### src/rtl/axi_wr_burst_splitter.sv
// axi_wr_burst_splitter: splits one long write transfer (start address +
// total beat count) into AXI INCR bursts of at most MAX_BURST beats that
// never cross a BOUNDARY-byte boundary, and issues them one at a time to the
// downstream write core.
//
// Handshakes:
//   cmd    : a command is taken on a rising clock edge where cmd_valid and
//            cmd_ready are both 1; cmd_ready is low from accept until the
//            cycle after cmd_done, so offers while busy are simply not taken.
//   write  : write_req rises with a stable req_addr/req_len and stays high
//            until req_resp is sampled 1; req_addr/req_len then stay stable
//            until req_done is sampled 1. A req_resp+req_done pair in the same
//            REQ cycle counts as response followed by completion.
module axi_wr_burst_splitter #(
  parameter int ASIZE      = 32,
  parameter int LSIZE      = 10,
  parameter int TSIZE      = 24,
  parameter int BEAT_BYTES = 32,
  parameter int MAX_BURST  = 256,
  parameter int BOUNDARY   = 4096
) (
  input  logic             axi_aclk,
  input  logic             axi_reset,
  input  logic             cmd_valid,
  output logic             cmd_ready,
  input  logic [ASIZE-1:0] cmd_addr,
  input  logic [TSIZE-1:0] cmd_beats,
  input  logic             cmd_abort,
  output logic             cmd_done,
  output logic             busy,
  output logic [15:0]      burst_cnt,
  output logic             write_req,
  output logic [LSIZE-1:0] req_len,
  output logic [ASIZE-1:0] req_addr,
  input  logic             req_resp,
  input  logic             req_done,
  output logic [2:0]       state_dbg
);

  localparam int BND_W  = $clog2(BOUNDARY);
  localparam int BEAT_W = $clog2(BEAT_BYTES);
  // Comparison width for min(remain, MAX_BURST, to_bnd); wide enough for all.
  localparam int CW     = (TSIZE > 31) ? TSIZE + 1 : 32;

  typedef enum logic [2:0] {
    IDLE      = 3'd0,
    CALC      = 3'd1,
    REQ       = 3'd2,
    WAIT_DONE = 3'd3,
    FIN       = 3'd4
  } state_e;

  state_e             state_q, state_d;
  logic [ASIZE-1:0]   cur_addr_q, cur_addr_d;
  logic [TSIZE-1:0]   remain_q, remain_d;
  logic               cmd_ready_q, cmd_ready_d;
  logic               cmd_done_q, cmd_done_d;
  logic               busy_q, busy_d;
  logic [15:0]        burst_cnt_q, burst_cnt_d;
  logic               write_req_q, write_req_d;
  logic [LSIZE-1:0]   req_len_q, req_len_d;
  logic [ASIZE-1:0]   req_addr_q, req_addr_d;
  logic               abort_pend_q, abort_pend_d;

  logic [BND_W-1:0]   bnd_off;
  logic [CW-1:0]      to_bnd;
  logic [CW-1:0]      len_calc;
  logic               abort_now;
  logic               do_complete;

  assign bnd_off = cur_addr_q[BND_W-1:0];

  // Burst length: the smallest of remaining beats, MAX_BURST and beats left
  // before the next boundary (at least 1 since cur_addr is beat aligned).
  always_comb begin
    to_bnd   = (CW'(BOUNDARY) - CW'(bnd_off)) >> BEAT_W;
    len_calc = CW'(remain_q);
    if (CW'(MAX_BURST) < len_calc) len_calc = CW'(MAX_BURST);
    if (to_bnd < len_calc)         len_calc = to_bnd;
  end

  // Next-state and registered-output logic for the burst sequencer.
  always_comb begin
    state_d      = state_q;
    cur_addr_d   = cur_addr_q;
    remain_d     = remain_q;
    cmd_ready_d  = cmd_ready_q;
    cmd_done_d   = cmd_done_q;
    busy_d       = busy_q;
    burst_cnt_d  = burst_cnt_q;
    write_req_d  = write_req_q;
    req_len_d    = req_len_q;
    req_addr_d   = req_addr_q;
    abort_pend_d = abort_pend_q;
    abort_now    = abort_pend_q | cmd_abort;
    do_complete  = 1'b0;

    if (state_q != IDLE && cmd_abort) abort_pend_d = 1'b1;

    case (state_q)
      IDLE: begin
        if (cmd_valid && cmd_ready_q) begin
          cur_addr_d  = cmd_addr;
          remain_d    = cmd_beats;
          busy_d      = 1'b1;
          cmd_ready_d = 1'b0;
          burst_cnt_d = 16'd0;
          if (cmd_beats == '0) begin
            state_d    = FIN;
            cmd_done_d = 1'b1;
          end else begin
            state_d = CALC;
          end
        end
      end
      CALC: begin
        if (abort_now) begin
          state_d    = FIN;
          cmd_done_d = 1'b1;
        end else begin
          req_len_d   = LSIZE'(len_calc);
          req_addr_d  = cur_addr_q;
          write_req_d = 1'b1;
          state_d     = REQ;
        end
      end
      REQ: begin
        if (req_resp) begin
          write_req_d = 1'b0;
          burst_cnt_d = burst_cnt_q + 16'd1;
          if (req_done) do_complete = 1'b1;
          else          state_d     = WAIT_DONE;
        end
      end
      WAIT_DONE: begin
        if (req_done) do_complete = 1'b1;
      end
      FIN: begin
        cmd_done_d   = 1'b0;
        busy_d       = 1'b0;
        cmd_ready_d  = 1'b1;
        abort_pend_d = 1'b0;
        state_d      = IDLE;
      end
      default: state_d = IDLE;
    endcase

    // Burst completion: advance the address (wrapping in ASIZE bits) and
    // retire the burst's beats; stop when nothing is left or an abort waits.
    if (do_complete) begin
      cur_addr_d = cur_addr_q + (ASIZE'(req_len_q) << BEAT_W);
      remain_d   = remain_q - TSIZE'(req_len_q);
      if (remain_d == '0 || abort_now) begin
        state_d    = FIN;
        cmd_done_d = 1'b1;
      end else begin
        state_d = CALC;
      end
    end
  end

  // State and output registers; reset drops write_req immediately.
  always_ff @(posedge axi_aclk or posedge axi_reset) begin
    if (axi_reset) begin
      state_q      <= IDLE;
      cur_addr_q   <= '0;
      remain_q     <= '0;
      cmd_ready_q  <= 1'b1;
      cmd_done_q   <= 1'b0;
      busy_q       <= 1'b0;
      burst_cnt_q  <= 16'd0;
      write_req_q  <= 1'b0;
      req_len_q    <= '0;
      req_addr_q   <= '0;
      abort_pend_q <= 1'b0;
    end else begin
      state_q      <= state_d;
      cur_addr_q   <= cur_addr_d;
      remain_q     <= remain_d;
      cmd_ready_q  <= cmd_ready_d;
      cmd_done_q   <= cmd_done_d;
      busy_q       <= busy_d;
      burst_cnt_q  <= burst_cnt_d;
      write_req_q  <= write_req_d;
      req_len_q    <= req_len_d;
      req_addr_q   <= req_addr_d;
      abort_pend_q <= abort_pend_d;
    end
  end

  assign cmd_ready = cmd_ready_q;
  assign cmd_done  = cmd_done_q;
  assign busy      = busy_q;
  assign burst_cnt = burst_cnt_q;
  assign write_req = write_req_q;
  assign req_len   = req_len_q;
  assign req_addr  = req_addr_q;
  assign state_dbg = state_q;

endmodule

### config.mk
export PLATFORM = ihp-sg13g2
export DESIGN_NAME = axi_wr_burst_splitter
export DESIGN_NICKNAME = d
export VERILOG_FILES = /design/src/rtl/axi_wr_burst_splitter.sv
export SDC_FILE = /design/constraint.sdc
export NUM_CORES = 1
export LEC_CHECK = 0
export BUFFER_PORTS_ARGS = -buffer_cell sg13g2_buf_2
export CORE_ASPECT_RATIO = 1.4
export CORE_MARGIN = 25
export CORE_UTILIZATION = 35
export DETAILED_ROUTE_END_ITERATION = 8
export MAX_ROUTING_LAYER = Metal4
export PLACE_DENSITY = 0.63
export SLEW_MARGIN = 20
export SYNTH_ARGS = -nofsm -noshare
export SYNTH_HDL_FRONTEND = slang
export SYNTH_SLANG_ARGS = --single-unit
### constraint.sdc
create_clock -name axi_aclk -period 4.5 [get_ports axi_aclk]
set_input_delay 0.9 -clock axi_aclk [delete_from_list [all_inputs] [get_ports axi_aclk]]
set_output_delay 0.9 -clock axi_aclk [all_outputs]
set_load 0.01 [all_outputs]
## Word level (Yosys, flattened, before mapping)

Cells that the tools add are included.

- Register bits after elaboration: 122
- Input bits: 62
- Output and inout port bits: 65
- Logic and storage cells: 86

- Add/sub/neg operators: 4
- $lt $le $gt $ge: 2
- Eq/ne operators: 11
- Multiplexer cells: 37
- Bitwise operators: 2
- Reduce and logical (&&, ||, !) cells: 19

Operator list:

| cell | count |
|---|---|
| $mux W24 | 4 |
| $mux W32 | 3 |
| $logic_not A24 Y1 | 2 |
| $add A32 B15 Y32 | 1 |
| $mux W16 | 2 |
| $pmux W16 S2 | 1 |
| $lt A27 B24 Y1 | 1 |
| $lt A9 B24 Y1 const A | 1 |
| $sub A24 B10 Y24 | 1 |
| $mux W3 | 7 |
| $add A16 B1 Y16 const B | 1 |
| $sub A13 B12 Y14 const A | 1 |
| $mux W1 | 13 |
| $pmux W3 S4 | 1 |
| $reduce_bool A2 Y1 | 6 |
| $mux W10 | 1 |
| $ne A3 B3 Y1 const B | 3 |
| $ne A2 B2 Y1 const B | 4 |
| $pmux W1 S2 | 4 |
| $eq A3 B2 Y1 const B | 2 |
| $reduce_and A2 Y1 | 3 |
| $reduce_and A3 Y1 | 2 |
| $reduce_and A4 Y1 | 1 |
| $eq A3 B1 Y1 const B | 1 |
| other kinds (8) | 9 |

## Longest topological paths before layout

Gate-level depths: netlist of run 1.

- Depth in word-level cells: 6
- Gate-level depth with buffers: 13
- Gate-level depth less buffers: 9

## Worst setup path after synthesis of run 1

OpenSTA, ideal clock, no wires.

- Path kind: input-to-reg
- Start point: input cmd_valid
- End point: register burst_cnt_q[15] (netlist: burst_cnt[15])
- Setup time: 122 ps
- Arrival: 2238 ps
- Data required time: 4378 ps
- Setup slack: 2139 ps
- Cell stages on the path: 12
- Path buffers: 3
- Cells stage by stage: nand2b_1 -> o21ai_1 -> and4_1 -> buf_2 -> and4_1 -> and2_1 -> buf_2 -> and4_1 -> buf_2 -> nand4_1 -> xor2_1 -> nor2_1

- Word-level cells in the longest chain between the ends: 3

RTL lines:

| item | RTL line | RTL |
|---|---|---|
| from (decl) | 24 | `input logic cmd_valid,` |
| $logic_and A1 B1 Y1 | 102 | `if (cmd_valid && cmd_ready_q) begin` |
| $ne A2 B2 Y1 (no source line) | n/a |  |
| $reduce_and A3 Y1 (no source line) | n/a |  |
| to (signal assigned) | 183 | `burst_cnt_q <= burst_cnt_d;` |
| to (decl) | 59 | `logic [15:0] burst_cnt_q, burst_cnt_d;` |

Every way passes these cells.
A chain may end at the register's enable or synchronous reset.

## Final worst setup path of run 1

- Start point: register cur_addr_q[5]
- End point: register req_len_q[3] (netlist: req_len[3])

- Word-level cells in the longest chain between the ends: 3

RTL lines:

| item | RTL line | RTL |
|---|---|---|
| from (decl) | 54 | `logic [ASIZE-1:0] cur_addr_q, cur_addr_d;` |
| from (signal assigned) | 178 | `cur_addr_q <= cur_addr_d;` |
| $sub A13 B12 Y14 (*) | 76 | `to_bnd = (CW'(BOUNDARY) - CW'(bnd_off)) >> BEAT_W;` |
| $lt A27 B24 Y1 | 79 | `if (to_bnd < len_calc) len_calc = to_bnd;` |
| $mux W10 (*) | 79 |  |
| to (signal assigned) | 185 | `req_len_q <= req_len_d;` |
| to (decl) | 61 | `logic [LSIZE-1:0] req_len_q, req_len_d;` |

Mark *: on every way between the ends. The rest lies on a longest branch, timed or not.

==> results of run 1 <==
==> cell usage in the layout, fill, tap and decap left out, drive strengths merged, types with 16 or more instances in the layout <==
cell type,count
inv,70
nor2,71
buf,252
nand4,19
nand2,82
a21oi,49
nor4,16
o21ai,82
mux2,35
a22oi,35
a21o,17
dfrbpq,120
xnor2,24
nand3,38
nor3,26
a221oi,29
and2,16
nand2b,23
==> per-layer routing <==
metal / vias to the layer above / global-route usage / wire [um]
Metal5: - / - / 0
Metal4: 0 / 0.00169 / 1430
Metal3: 185 / 0.109 / 13900
Metal1: 3570 / - / -
Metal2: 3292 / 0.185 / 17800
==> area by class of cell <==
class | instances | share of cell area
sequential | 120 | 0.368
clock buffer | 49 | 0.0941
inverter | 62 | 0.0211
tie | 2 | 0.000908
timing repair buffer | 203 | 0.106
clock inverter | 8 | 0.00272
multi-input combinational | 629 | 0.407
==> through the flow <==
stage          power [mW]   util  std cells
3_3_place_gp         3.82  0.387       1016
4_1_cts              5.33  0.428       1073
3_5_place_dp         3.84  0.387       1016
5_1_grt              5.60  0.428       1073
2_1_floorplan        3.34      -        888
6_report             5.30  0.428       1073
==> flip-flops by register name, indices dropped and copies added (netlist names) <==
name	cells
cur_addr_q	32
req_addr	32
remain_q	24
burst_cnt	16
req_len	8
state_dbg	3
abort_pend_q	1
busy	1
cmd_done	1
cmd_ready	1
write_req	1
==> power groups by stage <==
stage | Combinational [mW] | Clock, mW | Sequential [mW]
6_report | 1.54 | 1.48 | 2.28
5_1_grt | 1.72 | 1.55 | 2.33
4_1_cts | 1.55 | 1.49 | 2.29
3_5_place_dp | 1.54 | 0 | 2.30
3_3_place_gp | 1.52 | 0 | 2.29
2_1_floorplan | 1.13 | 0 | 2.21
==> path summary, 6_finish.rpt <==
kind,endpoint,start,cells past startpoint
worst max-delay path,req_len[3],cur_addr_q[5],9
worst min-delay path,req_addr[23],req_addr[23],2
worst max register to register,req_len[3],cur_addr_q[5],9
worst min register to register,req_addr[23],req_addr[23],2
max in group asynchronous,cur_addr_q[5],axi_reset,6
min in group asynchronous,cur_addr_q[25],axi_reset,2
==> cell families after synthesis <==
| kind of cell | count (synthesis) | share of synthesized area |
|---|---|---|
| buf+inv | 137 | 0.0740 |
| compound gates | 212 | 0.166 |
| other cells | 1 | 0.000542 |
| simple gates | 349 | 0.237 |
| mux | 35 | 0.0475 |
| xor+xnor | 33 | 0.0358 |
| flops | 120 | 0.439 |
==> worst max-delay path, delay by kind of cell, from the launching register on <==
family | cells | cell delay, ns
flip-flops | 1 | 0.22
AO/OA/AOI/OAI | 3 | 0.57
multiplexers | 2 | 0.49
AND/OR/NAND/NOR | 4 | 0.90
==> results.py, run 1 <==
metrics = {
    "finish": {
        "regArea_sq_mm": 0.00588,
        "final_cell_area_sq_mm": 0.0160,
        "fill_cells": 2305,
        "drive_gt1_frac": 0.174,
        "area_growth_syn_to_layout_pct": 19.4,
        "nNetsFinal": 1129,
        "multi_input_area_sq_mm": 0.00651,
        "n_antenna_cell": 0,
    },
    "sta": {
        "final.setup.tns_ns": 0,
        "whs_ns": 0.277,
        "skew_ns": 0.00518,
        "drv_fanout": 1,
        "drv_slew": 0,
        "tightest_slew_ns": 0.549,
        "clock.fmax_mhz": 431,
        "rsz0062_at_grt": "no",
        "timing.final.crit_share": 0.515,
        "finalCriticalPeriod_ns": 2.32,
        "maxSlewHeadroom": 0.781,
        "finalWorstSetupSlack_ns": 2.18,
        "finalHoldViolations": 0,
        "setup_viol": 0,
    },
    "yosys": {
        "synthesis.area_sq_mm": 0.0134,
        "ys_types": 38,
        "avgSynthCellArea_sq_um": 15.1,
        "yosys-top-cells-count": "dfrbpq_1, nand2_1, o21ai_1",
        "synth_cells": 887,
        "yosys_register_bits": 120,
        "synth_top_cell_by_area": "dfrbpq_1",
        "synthFlopType": "dfrbpq_1",
        "synthMostInstantiatedCell": "dfrbpq_1",
        "synth_top_area_frac": 0.439,
        "synthTopCellsByArea": "dfrbpq_1, o21ai_1, mux2_1, nand2_1, nor2_1",
        "ys_warn_count": 1,
        "synth_seq_area_share": 0.439,
    },
    "placement": {
        "dp_hpwl_mm": 26.6,
        "postPlaceCellArea_sq_mm": 0.0144,
        "globalplace.congestion": 0.618,
        "numPortBuffers": 124,
        "place_ws_ns": 1.97,
    },
    "setup_path": {
        "worstPathArrival_ns": 2.55,
        "cp_slowest_cell": "nor3_1",
        "cp-start-kind": "register",
        "path_cells": "or4_1, nor3_1, mux2_1, nand4_1, nand4_1, a21o_2, a22oi_1, mux2_1, o21ai_1",
        "crit_type": "register to register",
        "end_kind": "register",
        "r2r_setup_slack_ns": 2.18,
        "cp_max_fo": 8,
        "required_ns": 4.73,
        "cpPeakStageDelay_ns": 0.44,
    },
    "grt": {
        "grt_pass1_vias": 7122,
        "gr-total-overflow": 0,
        "grt_pass1_wl_mm": 50.2,
        "grt_use_total": 0.0993,
        "grt_antenna_before_repair": 0,
        "grt_max_degree": 17,
    },
    "clock_tree": {
        "cts.repair.resized": 0,
        "cts_inserted_buffers": 49,
        "hold_buffers": 0,
        "clk_pin_slew_ns": 0.02,
        "root_buffer": "buf_8",
        "cts_tree": "built",
        "clock-sinks": 120,
        "htree_levels": 5,
        "clockBufferDepth": 3,
        "clk_latency_ns": 0.37,
        "post-cts-setup-buffer-count": 0,
    },
    "status": {
        "status": "finished with violations",
        "violations": "fanout limit",
    },
    "power_and_ir_drop": {
        "irDropWorstVdd_v": 0.00452,
        "p_per_area_mw_per_mm2": 332,
        "p_leak_nw": 1430,
        "switching_power_mw": 1.58,
        "seq_power_share": 0.431,
        "clkPwrFrac": 0.279,
        "p_comb_frac": 0.290,
        "internal_power_mw": 3.72,
        "swShare": 0.299,
    },
    "route": {
        "ant_nets": 0,
        "drt-initial-drc-count": 360,
        "drc": 0,
        "routed_wl_mm": 33.2,
        "routedWlPerCell_um": 30.9,
        "viasPerCell": 6.57,
        "drtPass1Iterations": 4,
        "vias": 7047,
    },
    "floorplanning": {
        "core_area_sq_mm": 0.0373,
        "initial_utilization": 0.358,
        "nWellTaps": 0,
        "row_count": 60,
        "fp.dieW_um": 215,
        "die_height_um": 281,
        "dieArea_sq_mm": 0.0606,
        "boundaryPins": 127,
    },
    "flow_run": {
        "maxCapViolCount": 0,
    },
    "hold_path": {
        "hp-class": "register to register",
    },
}
Power figures use the tool's default switching activity.
==> run 2, diff against run 1 <==
==> constraint.sdc (replaced) <==
create_clock -name axi_aclk -period 2.4 [get_ports axi_aclk]
set_input_delay 0.48 -clock axi_aclk [delete_from_list [all_inputs] [get_ports axi_aclk]]
set_output_delay 0.48 -clock axi_aclk [all_outputs]
set_load 0.01 [all_outputs]
==> run 2 against run 1 <==
Effect of this change:
- the flow still finishes with violations (fanout limit)
- register-to-register slack worse by 1.9 ns
- final cell count up 1.8%
- first-iteration DRC count up 48%
- die area unchanged
- global-route usage up 0.40 points
- sequential cell count unchanged
- maximum frequency up 10%
- sequential power up 87%
- largest power group unchanged
==> results.py, run 2 (synthesis results as in run 1) <==
metrics = {
    "sta": {
        "timing.final.crit_share": 0.876,
        "whs_ns": 0.280,
        "finalCriticalPeriod_ns": 2.10,
        "tightest_slew_ns": 0.675,
        "skew_ns": 0.0102,
        "drv_slew": 0,
        "clock.fmax_mhz": 476,
        "drv_fanout": 1,
        "final.setup.tns_ns": 0,
        "rsz0062_at_grt": "no",
        "finalWorstSetupSlack_ns": 0.297,
        "setup_viol": 0,
        "finalHoldViolations": 0,
        "maxSlewHeadroom": 0.731,
    },
    "setup_path": {
        "cp_slowest_cell": "a221oi_1",
        "cpPeakStageDelay_ns": 0.27,
        "worstPathArrival_ns": 2.35,
        "end_kind": "register",
        "required_ns": 2.65,
        "cp_max_fo": 8,
        "cpMostUsedCell": "o21ai_1",
        "cp-start-kind": "register",
        "path_cells": "a22oi_1, o21ai_1, o21ai_1, a221oi_1, a21oi_2, o21ai_1, buf_1, buf_1, nand2_1, or4_1, nand3_1",
        "path_buf_inv": 2,
        "critPathTopFamily": "compound AO/OA/AOI/OAI gates",
        "crit_type": "register to register",
    },
    "finish": {
        "n_antenna_cell": 0,
        "nNetsFinal": 1148,
        "drive_gt1_frac": 0.181,
        "mostFrequentLayoutCells": "buf_2, dfrbpq_1, buf_1",
        "multi_input_area_sq_mm": 0.00651,
        "fin_cells": 1092,
        "area_growth_syn_to_layout_pct": 20.8,
        "fill_cells": 2321,
        "regArea_sq_mm": 0.00588,
        "final_common_cell": "buf_2",
    },
    "route": {
        "drtPass1Iterations": 4,
        "vias": 7145,
        "viasPerCell": 6.54,
        "ant_nets": 0,
        "drc": 0,
        "routed_wl_mm": 34.4,
        "routedWlPerCell_um": 31.5,
        "drt-initial-drc-count": 532,
    },
    "floorplanning": {
        "initial_utilization": 0.358,
        "core_area_sq_mm": 0.0373,
        "nWellTaps": 0,
        "die_height_um": 281,
        "boundaryPins": 127,
        "row_count": 60,
        "fp.dieW_um": 215,
        "dieArea_sq_mm": 0.0606,
    },
    "grt": {
        "metal4_usage": 0.00325,
        "gr-total-overflow": 0,
        "use_metal2": 0.193,
        "use_metal3": 0.112,
        "grt-busiest-layer": "Metal2",
        "grt_max_degree": 17,
        "grt_pass1_vias": 7210,
        "grt_antenna_before_repair": 0,
        "grt_pass1_wl_mm": 51.9,
        "grt_use_total": 0.103,
    },
    "power_and_ir_drop": {
        "irDropWorstVdd_v": 0.0150,
        "p_leak_nw": 1410,
        "p_per_area_mw_per_mm2": 620,
        "power_mw": 10.0,
    },
    "clock_tree": {
        "htree_levels": 5,
        "hold_buffers": 0,
        "post-cts-setup-buffer-count": 0,
        "cts_inserted_buffers": 49,
        "clk_pin_slew_ns": 0.03,
        "clk_latency_ns": 0.37,
        "clockBufferDepth": 3,
        "cts.repair.resized": 0,
        "clock-sinks": 120,
        "root_buffer": "buf_8",
        "cts_tree": "built",
    },
    "hold_path": {
        "hp-class": "register to register",
    },
    "placement": {
        "globalplace.congestion": 0.630,
        "dp.cells": 1035,
        "dp_hpwl_mm": 27.2,
        "numPortBuffers": 124,
        "place_ws_ns": 0.326,
    },
    "status": {
        "violations": "fanout limit",
        "status": "finished with violations",
    },
    "flow_run": {
        "maxCapViolCount": 0,
    },
}
==> run 2: cell types whose count changed in the layout (fill, tap and decap cells not counted) <==
cell / change
buf_1: +9
buf_2: +8
buf_4: +1
buf_8: +1
inv_1: -1
inv_2: +1
==> run 2: where the power goes <==
part           switching (mW)  internal [mW]  total (mW)
Combinational            1.74           1.22        2.96
Sequential              0.476           3.80        4.27
Clock                   0.808           1.98        2.79
Total                    3.02           7.00        10.0
==> run 2: layer usage <==
layer	vias to the layer above	wire length [um]	part of all wire
Metal1	3615	-	-
Metal2	3318	18400	0.54
Metal3	212	14400	0.42
Metal4	0	1510	0.044
Metal5	-	0	0
==> run 2: worst reg2reg max path, stage delays in order (launching register included) <==
cell and delay [ns]:
dfrbpq_1 0.24, a22oi_1 0.13, o21ai_1 0.17, o21ai_1 0.13
a221oi_1 0.27, a21oi_2 0.13, o21ai_1 0.18, buf_1 0.20
buf_1 0.15, nand2_1 0.11, or4_1 0.21, nand3_1 0.04
==> run 2: final timing paths <==
check	depth (start not counted)	startpoint	endpoint	slack, ns
setup / recovery	11	req_len[1]	cur_addr_q[25]	0.30
setup reg to reg	11	req_len[1]	cur_addr_q[25]	0.30
min in group asynchronous	3	axi_reset	burst_cnt[4]	0.59
hold reg to reg	2	req_addr[22]	req_addr[22]	0.28
hold / removal	2	req_addr[22]	req_addr[22]	0.28
max in group asynchronous	5	axi_reset	state_dbg[1]	1.39
==> run 2: cell type report <==
cell class | count | share of cell area
tie cells | 2 | 0.000898
repair buffers | 222 | 0.116
flip-flops and latches | 120 | 0.364
multi-input cells | 629 | 0.403
inverters | 62 | 0.0210
clock buffers | 49 | 0.0931
clock inverters | 8 | 0.00269
==> run 2: metrics by stage <==
| stage | utilization | instance area [sq um] |
|---|---|---|
| after CTS | 0.433 | 16200 |
| after global routing | 0.433 | 16200 |
| after detailed placement | 0.391 | 14600 |
| after global placement | 0.391 | 14600 |
| final | 0.433 | 16200 |
| after floorplan | - | 13400 |
==> run 3, diff against run 2 <==
--- a/config.mk
+++ b/config.mk
@@ -9,6 +9,7 @@
 export CORE_ASPECT_RATIO = 1.4
 export CORE_MARGIN = 25
 export CORE_UTILIZATION = 35
+export CTS_BUF_LIST = sg13g2_buf_8
 export DETAILED_ROUTE_END_ITERATION = 8
 export MAX_ROUTING_LAYER = Metal4
 export PLACE_DENSITY = 0.63
==> run 3 against run 2 <==
Effect of this change:
- the run still ends with fanout limit unresolved
- clock skew rose by 0.0032 ns
- final area fell by 2.2%
- register-to-register slack improved by 0.02 ns
==> results.py, run 3 (synthesis results as in run 1) <==
metrics = {
    "clock_tree": {
        "hold_buffers": 0,
        "cts_inserted_buffers": 49,
        "cts_tree": "built",
        "clock-sinks": 120,
        "root_buffer": "buf_8",
        "cts.repair.resized": 0,
        "clockBufferDepth": 3,
        "clk_latency_ns": 0.31,
        "clk_pin_slew_ns": 0.02,
        "htree_levels": 5,
        "post-cts-setup-buffer-count": 0,
    },
    "grt": {
        "grt_max_degree": 17,
        "grt_pass1_vias": 7217,
        "grt_use_total": 0.103,
        "use_metal2": 0.189,
        "grt_pass1_wl_mm": 51.8,
        "grt_antenna_before_repair": 0,
        "metal4_usage": 0.00381,
        "use_metal3": 0.114,
        "grt-busiest-layer": "Metal2",
        "gr-total-overflow": 0,
    },
    "finish": {
        "drive_gt1_frac": 0.181,
        "mostFrequentLayoutCells": "buf_2, dfrbpq_1, buf_1",
        "final_common_cell": "buf_2",
        "fill_cells": 2352,
        "n_antenna_cell": 0,
        "regArea_sq_mm": 0.00588,
        "nNetsFinal": 1148,
        "area_growth_syn_to_layout_pct": 18.2,
        "multi_input_area_sq_mm": 0.00651,
    },
    "route": {
        "wl_metal2_mm": 18.1,
        "drt-initial-drc-count": 480,
        "routed_wl_mm": 34.3,
        "viasPerCell": 6.52,
        "routedWlPerCell_um": 31.4,
        "drtPass1Iterations": 5,
        "ant_nets": 0,
        "dr_wl_metal4_mm": 1.66,
        "drc": 0,
        "vias": 7123,
        "wl_metal3_mm": 14.5,
    },
    "power_and_ir_drop": {
        "p_per_area_mw_per_mm2": 598,
        "p_leak_nw": 1420,
        "irDropWorstVdd_v": 0.0114,
    },
    "floorplanning": {
        "fp.dieW_um": 215,
        "row_count": 60,
        "initial_utilization": 0.358,
        "nWellTaps": 0,
        "core_area_sq_mm": 0.0373,
        "die_height_um": 281,
        "boundaryPins": 127,
        "dieArea_sq_mm": 0.0606,
    },
    "setup_path": {
        "end_kind": "register",
        "cp-endpoint": "cur_addr_q[25]",
        "required_ns": 2.59,
        "ff2ff_path_depth": 11,
        "worstPathArrival_ns": 2.27,
        "r2r_start": "cur_addr_q[6]",
        "crit_start": "cur_addr_q[6]",
        "cp-start-kind": "register",
        "crit_type": "register to register",
        "rr_endpoint": "cur_addr_q[25]",
        "cp_max_fo": 8,
        "r2r_setup_slack_ns": 0.31,
    },
    "placement": {
        "dp_hpwl_mm": 27.2,
        "globalplace.congestion": 0.630,
        "numPortBuffers": 124,
    },
    "sta": {
        "drv_slew": 0,
        "finalCriticalPeriod_ns": 2.09,
        "final.setup.tns_ns": 0,
        "skew_ns": 0.0134,
        "timing.final.crit_share": 0.869,
        "maxSlewHeadroom": 0.726,
        "clock.fmax_mhz": 479,
        "finalHoldViolations": 0,
        "whs_ns": 0.280,
        "drv_fanout": 1,
        "tightest_slew_ns": 0.688,
        "rsz0062_at_grt": "no",
        "setup_viol": 0,
    },
    "flow_run": {
        "maxCapViolCount": 0,
    },
    "hold_path": {
        "hp-class": "register to register",
    },
    "status": {
        "status": "finished with violations",
        "violations": "fanout limit",
    },
}
## run 3: changes by cell type in the layout (fill, tap and decap cells not counted)
cell / before / now
buf_8: 34 / 50
buf_16: 16 / 0
## run 3: critical path: stages (launching register included)
cell and delay, ns:
dfrbpq_1 0.24, a22oi_1 0.13, o21ai_1 0.17, o21ai_1 0.13
a221oi_1 0.27, a21oi_2 0.13, o21ai_1 0.18, buf_1 0.20
buf_1 0.15, nand2_1 0.11, or4_1 0.21, nand3_1 0.04
## run 3: final cells by class
| type | count | share of cell area |
|---|---|---|
| tie | 2 | 0.000918 |
| clock buffer | 49 | 0.0731 |
| multi-input combinational | 629 | 0.411 |
| timing repair buffer | 222 | 0.119 |
| sequential | 120 | 0.372 |
| inverter | 62 | 0.0215 |
| clock inverter | 8 | 0.00275 |
## run 3: worst min path at each step
stage / startpoint / end / slack (ns) / cells past startpoint
floorplan: abort_pend_q / abort_pend_q / 0.26 / 2
global placement: req_addr[21] / req_addr[21] / 0.27 / 2
detailed placement: req_addr[22] / req_addr[22] / 0.28 / 2
CTS: req_addr[22] / req_addr[22] / 0.28 / 2
global route: req_addr[8] / req_addr[8] / 0.30 / 2
finish: req_addr[22] / req_addr[22] / 0.28 / 2
## run 3: power by group
part	switching, mW	internal [mW]
Combinational	1.73	1.22
Clock	0.721	1.50
Sequential	0.475	3.80
Total	2.93	6.52
## run 3: through the flow
step                instance area [sq um]  setup slack, ns   util  power, mW  std cells
floorplan                           13400            0.459      -       6.26        888
global placement                    14600            0.335  0.391       7.20       1035
detailed placement                  14600            0.326  0.391       7.24       1035
CTS                                 15800            0.319  0.423       9.48       1092
global route                        15800            0.124  0.423       10.0       1092
finish                              15800            0.313  0.423       9.45       1092
## run 3: per-layer routing
| layer | vias up | part of all wire |
|---|---|---|
| Metal1 | 3604 | - |
| Metal2 | 3303 | 0.53 |
| Metal5 | - | 0 |
| Metal4 | 0 | 0.049 |
| Metal3 | 216 | 0.42 |
